### src/rtl/top_seq_pkg.sv
// Shared constants for the sequential accumulate block: one-hot step
// indices, the step enum built from them, and default datapath settings.
package top_seq_pkg;
  localparam int START   = 0;
  localparam int S1      = 1;
  localparam int S2      = 2;
  localparam int DONE    = 3;
  localparam int N_STEPS = 4;

  localparam int DEF_W      = 8;
  localparam int DEF_INIT_A = 24;
  localparam int DEF_INIT_B = 12;

  typedef enum logic [N_STEPS-1:0] {
    ST_START = N_STEPS'(1 << START),
    ST_S1    = N_STEPS'(1 << S1),
    ST_S2    = N_STEPS'(1 << S2),
    ST_DONE  = N_STEPS'(1 << DONE)
  } step_t;
endpackage

### src/rtl/top_seq_accum_seq_ctrl.sv
// One-hot step sequencer: START -> S1 -> S2 -> DONE, parks in DONE until rst.
module seq_ctrl
  import top_seq_pkg::*;
(
  input  logic clk,
  input  logic rst,
  output logic en_s0,
  output logic en_s1,
  output logic en_s2,
  output logic done
);
  step_t state, nxt;

  always_ff @(posedge clk) begin
    if (rst) state <= ST_START;
    else     state <= nxt;
  end

  always_comb begin
    nxt   = state;
    en_s0 = 1'b0;
    en_s1 = 1'b0;
    en_s2 = 1'b0;
    done  = 1'b0;
    case (state)
      ST_START: begin en_s0 = 1'b1; nxt = ST_S1;   end
      ST_S1:    begin en_s1 = 1'b1; nxt = ST_S2;   end
      ST_S2:    begin en_s2 = 1'b1; nxt = ST_DONE; end
      ST_DONE:  begin done  = 1'b1; nxt = ST_DONE; end
      // a corrupted encoding falls back to a clean restart
      default:  nxt = ST_START;
    endcase
  end
endmodule

### src/rtl/top_seq_accum.sv
// Runs a fixed program once after reset: load a/b, add b into a twice,
// snapshot the final sum into c, then hold all registers.
module top_seq_accum
  import top_seq_pkg::*;
#(
  parameter int unsigned W      = DEF_W,
  parameter int unsigned INIT_A = DEF_INIT_A,
  parameter int unsigned INIT_B = DEF_INIT_B
) (
  input  logic         clk,
  input  logic         rst,
  output logic [W-1:0] a,
  output logic [W-1:0] b,
  output logic [W-1:0] c
);
  logic         en_s0, en_s1, en_s2, done;
  logic [W-1:0] sum;

  seq_ctrl u_ctrl (
    .clk   (clk),
    .rst   (rst),
    .en_s0 (en_s0),
    .en_s1 (en_s1),
    .en_s2 (en_s2),
    .done  (done)
  );

  // single shared adder; carry out of the top bit is dropped (mod 2^W)
  assign sum = a + b;

  always_ff @(posedge clk) begin
    if (rst) begin
      a <= '0;
      b <= '0;
      c <= '0;
    end else if (!done) begin
      if (en_s0) begin
        a <= W'(INIT_A);
        b <= W'(INIT_B);
      end
      if (en_s1 || en_s2) a <= sum;
      if (en_s2)          c <= sum;
    end
  end
endmodule

### config.mk
export PLATFORM = asap7
export DESIGN_NAME = top_seq_accum
export DESIGN_NICKNAME = d
export VERILOG_FILES = /design/src/rtl/top_seq_pkg.sv /design/src/rtl/top_seq_accum_seq_ctrl.sv /design/src/rtl/top_seq_accum.sv
export SDC_FILE = /design/constraint.sdc
export NUM_CORES = 1
export LEC_CHECK = 0
export BUFFER_PORTS_ARGS = -buffer_cell BUFx4_ASAP7_75t_R
export CORE_ASPECT_RATIO = 1.2
export CORE_MARGIN = 0.5
export CORE_UTILIZATION = 39
export CORNER = TC
export DETAILED_ROUTE_END_ITERATION = 10
export MAX_ROUTING_LAYER = M5
export PLACE_DENSITY_LB_ADDON = 0.15
export SYNTH_ARGS = -nofsm -noshare
export SYNTH_HDL_FRONTEND = slang
export SYNTH_SLANG_ARGS = --single-unit
### constraint.sdc
# times in ps, capacitances in fF
create_clock -name clk -period 200 [get_ports clk]
set_input_delay 10 -clock clk [delete_from_list [all_inputs] [get_ports clk]]
set_output_delay 10 -clock clk [all_outputs]
set_load 0.5 [all_outputs]
## Word level (Yosys, flattened, before mapping)

Cells that the tools add are included.

- Logic and storage cells: 23
- Input bits: 2
- Output and inout bits: 24
- Bits in registers: 21

- Multiplexer cells: 7
- $add $sub $neg: 1
- Reductions and logical operators: 6
- Equality and inequality tests: 4
- Bitwise gates (word level): 1

Operator list:

| operator | count |
|---|---|
| 8-bit two-way mux | 2 |
| 4-bit one-hot mux with 3 select lines | 1 |
| 8-bit by 4-bit adder with 8-bit output | 1 |
| 2-bit AND reduction | 3 |
| 4-bit by 1-bit equality test with 1-bit output (second input constant) | 1 |
| 4-bit by 2-bit equality test with 1-bit output (second input constant) | 1 |
| 4-bit by 3-bit equality test with 1-bit output (second input constant) | 1 |
| 4-bit equality test (second input constant) | 1 |
| 1-bit two-way mux | 4 |
| 2-bit nonzero test | 1 |
| 2-bit OR reduction | 1 |
| 1-bit logical OR | 1 |
| 1-bit NOT | 1 |

## Longest topological paths before layout

Gate-level depths: netlist of run 1.

- Depth after elaboration: 5
- Gate-level depth with buffers: 6
- Depth with buffers taken out: 4

## Cells and area by module

From an unflattened synthesis of run 1, not the netlist that was laid out.

- Cell total of the unflattened synthesis: 121
- Area, all modules: 14.318 µm²

By module, submodules not included:

| module | area each (µm²) | times used | cells an instance | sequential area each (µm²) |
|---|---|---|---|---|
| top_seq_accum | 11.445 | 1 | 100 | 3.791 |
| seq_ctrl | 2.872 | 1 | 21 | 1.166 |

## Least setup slack after synthesis of run 1

Ideal clock, no wire load.

- Path type: reg2reg
- Start point: register a[3]
- End point: register c[6]
- Period minus slack after synthesis: 225.8 ps
- Data required time: 179.6 ps
- Path slack: -25.8 ps
- Setup time: 20.4 ps
- Arrival: 205.3 ps
- Stages on the path, launching flop included: 5
- Path buffers: 0
- Path through: DFFHQNx1 > AOI211x1 > AND2x2 > NOR3x1 > AO32x1

- Longest elaborated chain between the ends: 1

Ends and longest elaborated chain:

| what | RTL line | text |
|---|---|---|
| start, declared | top_seq_accum.sv:12 | `output logic [W-1:0] a,` |
| start signal, assigned | top_seq_accum.sv:38 | `a <= W'(INIT_A);` |
| start signal, assigned | top_seq_accum.sv:41 | `if (en_s1 \|\| en_s2) a <= sum;` |
| 8-bit by 4-bit adder with 8-bit output | top_seq_accum.sv:29 | `assign sum = a + b;` |
| end signal, assigned | top_seq_accum.sv:42 | `if (en_s2) c <= sum;` |
| end, declared | top_seq_accum.sv:14 | `output logic [W-1:0] c` |

No other way between the ends.
A chain may end at the register's enable or synchronous reset.

## Worst setup path in the final report of run 1

- Start point: register u_ctrl.state[1]
- End point: register a[5]

- Longest elaborated chain between the ends: 5
- Elaborated cells on any way between the ends: 13
- Classes of those cells: 4 x eq/ne; 5 x mux; 1 x bitwise; 3 x reduce/logical

Ends and longest elaborated chain:

| what | RTL line | text |
|---|---|---|
| start, declared | top_seq_accum_seq_ctrl.sv:12 | `step_t state, nxt;` |
| start signal, assigned | top_seq_accum_seq_ctrl.sv:16 | `else state <= nxt;` |
| 4-bit by 2-bit equality test with 1-bit output / 4-bit by 3-bit equality test with 1-bit output (equally long branches) | top_seq_accum_seq_ctrl.sv:25 | `case (state)` |
| 1-bit two-way mux | top_seq_accum_seq_ctrl.sv:25 |  |
| 1-bit logical OR | top_seq_accum.sv:41 |  |
| 2-bit nonzero test (no line) | n/a |  |
| 2-bit AND reduction (no line) | n/a |  |

Parallel ways exist; a longest one is shown, timed or not.

==> results of run 1 <==
[worst max-delay path by stage]
stage               depth (start not counted)            start  slack (ps)   end
finish                                      5  u_ctrl.state[1]         -16  a[5]
global route                                5  u_ctrl.state[1]         -22  a[5]
CTS                                         5  u_ctrl.state[1]         -16  a[5]
detailed placement                          4  u_ctrl.state[1]         -18  a[7]
global placement                            4  u_ctrl.state[1]         -16  a[7]
floorplan                                   5             a[2]         -24  c[6]
[sequential cells by signal, summed over array words and instances (netlist names)]
register,count
b,1
u_ctrl.state,4
c,6
a,6
[routing by layer]
layer,global-route usage,part of all wire,up-vias
M6,-,0,0
M4,0.0204,0.046,22
M1,-,-,436
M5,0.0369,0.059,0
M2,0.122,0.38,555
M7,-,0,-
M3,0.136,0.51,36
[cell families after synthesis]
| family | after synthesis |
|---|---|
| AO/OA/AOI/OAI | 29 |
| XOR/XNOR | 3 |
| buffers and inverters | 37 |
| flip-flops | 17 |
| other | 1 |
| AND/OR/NAND/NOR | 31 |
[layout make-up]
cell class | count | area (um^2)
Timing Repair Buffer | 39 | 3.79
Multi-Input combinational cell | 63 | 7.07
Clock buffer | 4 | 0.423
Inverter | 19 | 0.860
Tie cell | 10 | 0.437
Tap cell | 48 | 1.40
Fill cell | 211 | 16.4
Sequential cell | 17 | 4.96
[cell usage after synthesis, drive strengths merged (2+ instances only)]
library cell | number | area (um^2)
AND2 | 3 | 0.262
AND3 | 4 | 0.350
AO21 | 10 | 0.875
AO221 | 2 | 0.292
AO32 | 2 | 0.233
AOI21 | 5 | 0.583
AOI221 | 2 | 0.408
BUF | 18 | 1.52
DFFHQN | 17 | 4.96
INV | 19 | 0.831
NAND2 | 7 | 0.671
NOR2 | 7 | 0.612
OA21 | 2 | 0.204
OA211 | 4 | 0.467
OR3 | 5 | 0.437
XOR2 | 2 | 0.321
[metrics by stage]
stage / total power, mW / setup slack [ps] / std cells / instance area (um^2) / TNS, ps
after detailed placement: 0.210 / -18.5 / 192 / 18.0 / -135
final: 0.278 / -16.4 / 200 / 18.9 / -105
after global routing: 0.287 / -22.0 / 200 / 18.9 / -188
after floorplan: 0.185 / -23.5 / 127 / 14.8 / -139
after CTS: 0.279 / -16.5 / 201 / 18.9 / -99.6
after global placement: 0.209 / -16.2 / 192 / 18.0 / -116
[power by group through the flow]
stage	clock, mW	combinational, mW	sequential (mW)
2_1_floorplan	0	0.0632	0.121
5_1_grt	0.0731	0.0966	0.117
6_report	0.0697	0.0917	0.117
3_3_place_gp	0	0.0878	0.121
3_5_place_dp	0	0.0887	0.121
4_1_cts	0.0703	0.0918	0.117
[worst reg2reg max path, stage delays in order (launching register included)]
cell	delay, ps
DFFHQNx1	68
XNOR2x1	31
BUFx3	23
AO211x2	36
AO21x1	20
OA211x2	25
[timing repair]
item	4_1_cts	5_1_grt
pin swaps	6	2
hold buffers	1	0
setup buffers	5	0
setup endpoints to repair	14	16
gates resized for setup	3	3
endpoints found under the hold margin	1	0
==> results by group, run 1 <==
Status
  • Status: finished with violations
  • Failing checks: negative setup slack

Floorplan
  • Die Span Y: roughly 7.6 um
  • Core outline area: around 35 um^2
  • Placement row count: 24
  • Die area: about 50 um^2
  • Initial Util: 0.403
  • Die X: about 6.5 um
  • IO Pins: 26

Yosys
  • Cell area after synthesis: around 14 um^2
  • Synth Area per Inst: approximately 0.12 um^2
  • Largest family of logic cells by synthesized area: compound AO/OA/AOI/OAI gates
  • Synthesized flop and latch total: 17
  • Adder-Cell Fraction of Synth Area: 0
  • Synth Instances: roughly 120
  • Distinct cells, synth: 28
  • Asr flop ratio synth: 0
  • YS warnings: 1
  • Xor and xnor area share after synthesis: 0.0348
  • Sequential-to-total area share from yosys stat: 0.348
  • Simple-Gate Fraction of Synth Area: 0.205
  • Compound-Gate Fraction of Synth Area: 0.244
  • Top FF cell, synth: DFFHQNx1

Detailed routing
  • Drt first-iter violations: 17
  • M3 WL: between 100 and 150 um
  • TritonRoute pass-1 iters: 3
  • Drt total wl: about 240 um
  • DRT antenna net count: 0
  • WL M4: 11 um
  • Via count: around 1,000
  • DRC: 0
  • Drt wl/cell: about 1.2 um
  • M2 WL: approximately 90 um
  • Vias per inst: ~5.2

Pwr
  • Leak pwr: approximately 19 nW
  • Comb power frac: 0.330
  • Int Pwr: 0.197 mW
  • Switching part of the total: 0.292
  • Worst vdd ir: between 0.004 and 0.005 V
  • Power Dens Cells: 14,700 nW/um^2
  • Flop pwr share: 0.420
  • Clock power share: 0.251
  • P_sw: between 0.08 and 0.09 mW

Critical path
  • R2R Setup Slk: -16 ps
  • Reg2reg end: a[5]
  • Crit Path Max Fanout: 7
  • R2R depth: 5
  • Cell Chain, Critical Path: XNOR2x1 -> BUFx3 -> AO211x2 -> AO21x1 -> OA211x2
  • Worst Path Arrival: between 200 and 300 ps
  • Max incr delay on CP: between 60 and 70 ps
  • Crit end category: register
  • Buf/Inv on CP: 1
  • Reg-to-reg startpoint: u_ctrl.state[1]
  • Worst Setup Start Kind: register
  • Critical path required time: between 200 and 250 ps
  • Family with the most delay on the worst path: compound AO/OA/AOI/OAI gates
  • Critical-path top delay cell: DFFHQNx1
  • Setup CP Type: reg -> reg

Worst hold path
  • Hold_sp: rst
  • WHS Endpoint: u_ctrl.state[0]
  • Hold path depth: 3
  • Hold WC Path Type: in -> reg

STA
  • RSZ-0062 raised after global routing: yes
  • Final setup violating endpoints: 13
  • Final Critical Period: between 200 and 250 ps
  • Highest Clock Rate: 4620 MHz
  • Fin. Hold Viols: 0
  • Worst-margin pin slew: 59.1 ps
  • Max-slew violation count: 0
  • Tcrit/Tclk final: 1.08
  • Rel. slew slack: 0.815
  • Worst Skew: 4.22 ps
  • PnR worst setup slack: -16.4 ps
  • WHS: around 8.7 ps

Final layout
  • Area delta synth->final: 33.1%
  • Most frequent cells in the layout: BUFx3, INVx1, DFFHQNx1
  • Core Util, Final: 0.536
  • Final net count: approximately 160
  • Share of cells above drive strength 1: 0.414
  • Most common cell after layout, fill and taps aside: BUFx3
  • # diodes: 0

CTS
  • CTS tree: built
  • Register clock-pin slew on the reported worst setup and hold paths: approximately 33 ps
  • CTS Sinks: 17
  • Clock Latency Late Sink: ~46 ps
  • CTS Buffer Depth: 2
  • TritonCTS Buffers: 3
  • H-tree Lvls: 1
  • Root Buffer: BUFx2

Place
  • DP HPWL: ~190 um
  • IO buf count: 15
  • Routability cong.: between 0.4 and 0.5

Global route
  • Pin count of the biggest net entering global routing: 12
  • Grt ovf: 0
  • Vias in the first global route: 1,060
  • First-pass GRT wire length: roughly 410 um
  • Tot GR Track Use: 0.0840

Flow run
  • Max-capacitance violation count: 0
No activity file was read; power rests on OpenSTA's default activity.
==> run 2, diff against run 1 <==
SYNTH_HIERARCHICAL = 1   (was default)
SYNTH_MINIMUM_KEEP_SIZE = 0   (was default)
==> run 2 against run 1 <==
  * The flow still finishes with violations (negative setup slack)
  * Routed wire length rose by 10%
  * Utilization grew 2.5 points
  * Worst setup slack got worse by 21 ps
  * First-iteration DRC count up 24%
  * Via count up 7.1%
  * Sequential cell count is the same
  * Worst hold slack lost 4.8 ps
  * Critical path type unchanged
  * Largest cell class unchanged
==> results by group, run 2 <==
Yosys
  • Synthesized flop and latch total: 17
  • Synth Instances: ~120
  • Distinct cells, synth: 27
  • Post-synth top area cell: DFFHQNx1
  • Synth Area per Inst: 0.118 um^2
  • Count leader, synth: INVx1
  • Top FF cell, synth: DFFHQNx1
  • Ranking of synthesized cells by area: DFFHQNx1, AO21x1, INVx1, BUFx2, AND3x1
  • Share of the synthesized area in the top cell type: 0.346
  • YS warnings: 33
  • Asr flop ratio synth: 0
  • Cell area after synthesis: about 14 um^2
  • Sequential-to-total area share from yosys stat: 0.346
  • Post-synth top cells: INVx1, DFFHQNx1, AO21x1, BUFx2, AND3x1

STA
  • PnR worst setup slack: -37.8 ps
  • Max-slew violation count: 0
  • Highest Clock Rate: roughly 4200 MHz
  • Rel. slew slack: 0.785
  • Worst Skew: between 3 and 4 ps
  • Worst-margin pin slew: around 69 ps
  • Final setup violating endpoints: 13
  • WHS: 3.94 ps
  • RSZ-0062 raised after global routing: yes
  • Tcrit/Tclk final: 1.19
  • Fin. Hold Viols: 0
  • Final Critical Period: about 240 ps

Final layout
  • Area delta synth->final: 38.5%
  • Largest regs: a: 6 flops, c: 6 flops, u_ctrl/state: 4 flops
  • Core Util, Final: 0.561
  • Final net count: about 170
  • Most frequent cells in the layout: BUFx3, INVx1, DFFHQNx1
  • Most common cell after layout, fill and taps aside: BUFx3
  • Share of cells above drive strength 1: 0.500
  • # diodes: 0
  • Fill cell count: 224

Global route
  • Pin count of the biggest net entering global routing: 11
  • Tot GR Track Use: 0.0909
  • First-pass GRT wire length: between 400 and 500 um
  • Grt ovf: 0
  • M4 Track Usage GR: 0.0170
  • Vias in the first global route: 1,107
  • GR peak layer: M3
  • M3 global-route usage: 0.154
  • Routing usage on M2: 0.130

Detailed routing
  • TritonRoute pass-1 iters: 2
  • Drt wl/cell: around 1.2 um
  • DRT antenna net count: 0
  • Drt first-iter violations: 21
  • Via count: between 1,000 and 1,500
  • Vias per inst: roughly 5.4
  • DRC: 0
  • Drt total wl: roughly 260 um

Status
  • Status: finished with violations
  • Failing checks: negative setup slack

Floorplan
  • Placement row count: 24
  • Die Span Y: approximately 7.6 um
  • Die X: 6.53 um
  • Die area: around 50 um^2
  • IO Pins: 26
  • Initial Util: 0.405
  • Core outline area: 35.3 um^2

Place
  • Routability cong.: between 0.5 and 0.6
  • IO buf count: 15
  • DP HPWL: slightly above 200 um

Flow run
  • Max-capacitance violation count: 0

Critical path
  • Max incr delay on CP: just under 70 ps
  • Worst Setup Start Kind: register
  • Crit end category: register
  • Critical path required time: about 240 ps
  • Cell Chain, Critical Path: BUFx3 -> INVx2 -> AND4x2 -> INVx1 -> AO21x2 -> AO21x1 -> OA211x2
  • Crit Path Max Fanout: 6
  • R2R depth: 7
  • Critical-path top delay cell: DFFHQNx1
  • Family with the most delay on the worst path: compound AO/OA/AOI/OAI gates
  • Buf/Inv on CP: 3
  • Worst Path Arrival: approximately 280 ps
  • Setup CP Type: reg -> reg
  • Stages on worst setup path: 7

CTS
  • CTS Buffer Depth: 2
  • TritonCTS Buffers: 3
  • Register clock-pin slew on the reported worst setup and hold paths: between 30 and 40 ps
  • Root Buffer: BUFx2
  • H-tree Lvls: 1
  • CTS tree: built
  • CTS Sinks: 17
  • Clock Latency Late Sink: 45 ps

Pwr
  • Power Dens Cells: between 10,000 and 15,000 nW/um^2
  • Leak pwr: 21.5 nW
  • Worst vdd ir: between 0.005 and 0.006 V

Worst hold path
  • Hold path depth: 3
  • Hold WC Path Type: in -> reg
[run 2: cell type report]
type                       instances  area (um^2)  share of cell area
clock buffer                       4        0.292              0.0147
multi-input combinational         67         7.45               0.376
tie                               10        0.437              0.0221
sequential                        17         4.96               0.250
tap                               48         1.40              0.0706
inverter                          22         1.08              0.0544
timing repair buffer              42         4.21               0.212
[run 2: through the flow]
stage	power (mW)	setup slack, ps	std cells	instance area (um^2)	setup TNS, ps
final	0.262	-37.8	210	19.8	-369
after global routing	0.269	-43.9	210	19.8	-445
after CTS	0.263	-37.2	210	19.8	-369
after detailed placement	0.207	-46.9	200	18.4	-432
after global placement	0.207	-44.3	200	18.4	-402
after floorplan	0.182	-60.1	130	14.8	-380
[run 2: kinds of logic after synthesis]
family,count (synthesis),synth area share
flip-flops,17,0.346
other,1,0.00305
AND/OR/NAND/NOR,35,0.235
AO/OA/AOI/OAI,29,0.232
buffers and inverters,36,0.150
XOR/XNOR,3,0.0336
[run 2: timing repair]
item	CTS	global route
setup buffers	5	0
endpoints found under the setup margin	13	14
resized for setup	13	2
hold endpoints to repair	2	0
pin swaps	9	1
hold buffers	2	0
[run 2: per-layer routing]
layer	wire, um	vias to the layer above
M3	140	52
M2	95	580
M1	-	469
M4	11	23
M7	0	-
M6	0	0
M5	14	0
[run 2: path summary, 6_finish.rpt]
kind	from	slack (ps)	to
worst min-delay path	rst	4	a[4]
worst max-delay path	u_ctrl/state[0]	-38	a[2]
worst max register to register	u_ctrl/state[0]	-38	a[2]
worst min register to register	c[4]	66	c[4]
[run 2: report_power, final]
| group | switching [mW] | internal [mW] |
|---|---|---|
| Combinational | 0.0390 | 0.0532 |
| Sequential | 0.00611 | 0.110 |
| Clock | 0.0326 | 0.0204 |
| Total | 0.0777 | 0.184 |
[run 2: worst reg2reg max path, stage delays in order (launching register included)]
cell and delay (ps):
DFFHQNx1 68, BUFx3 28, INVx2 8, AND4x2 34, INVx1 9, AO21x2 32, AO21x1 26, OA211x2 30
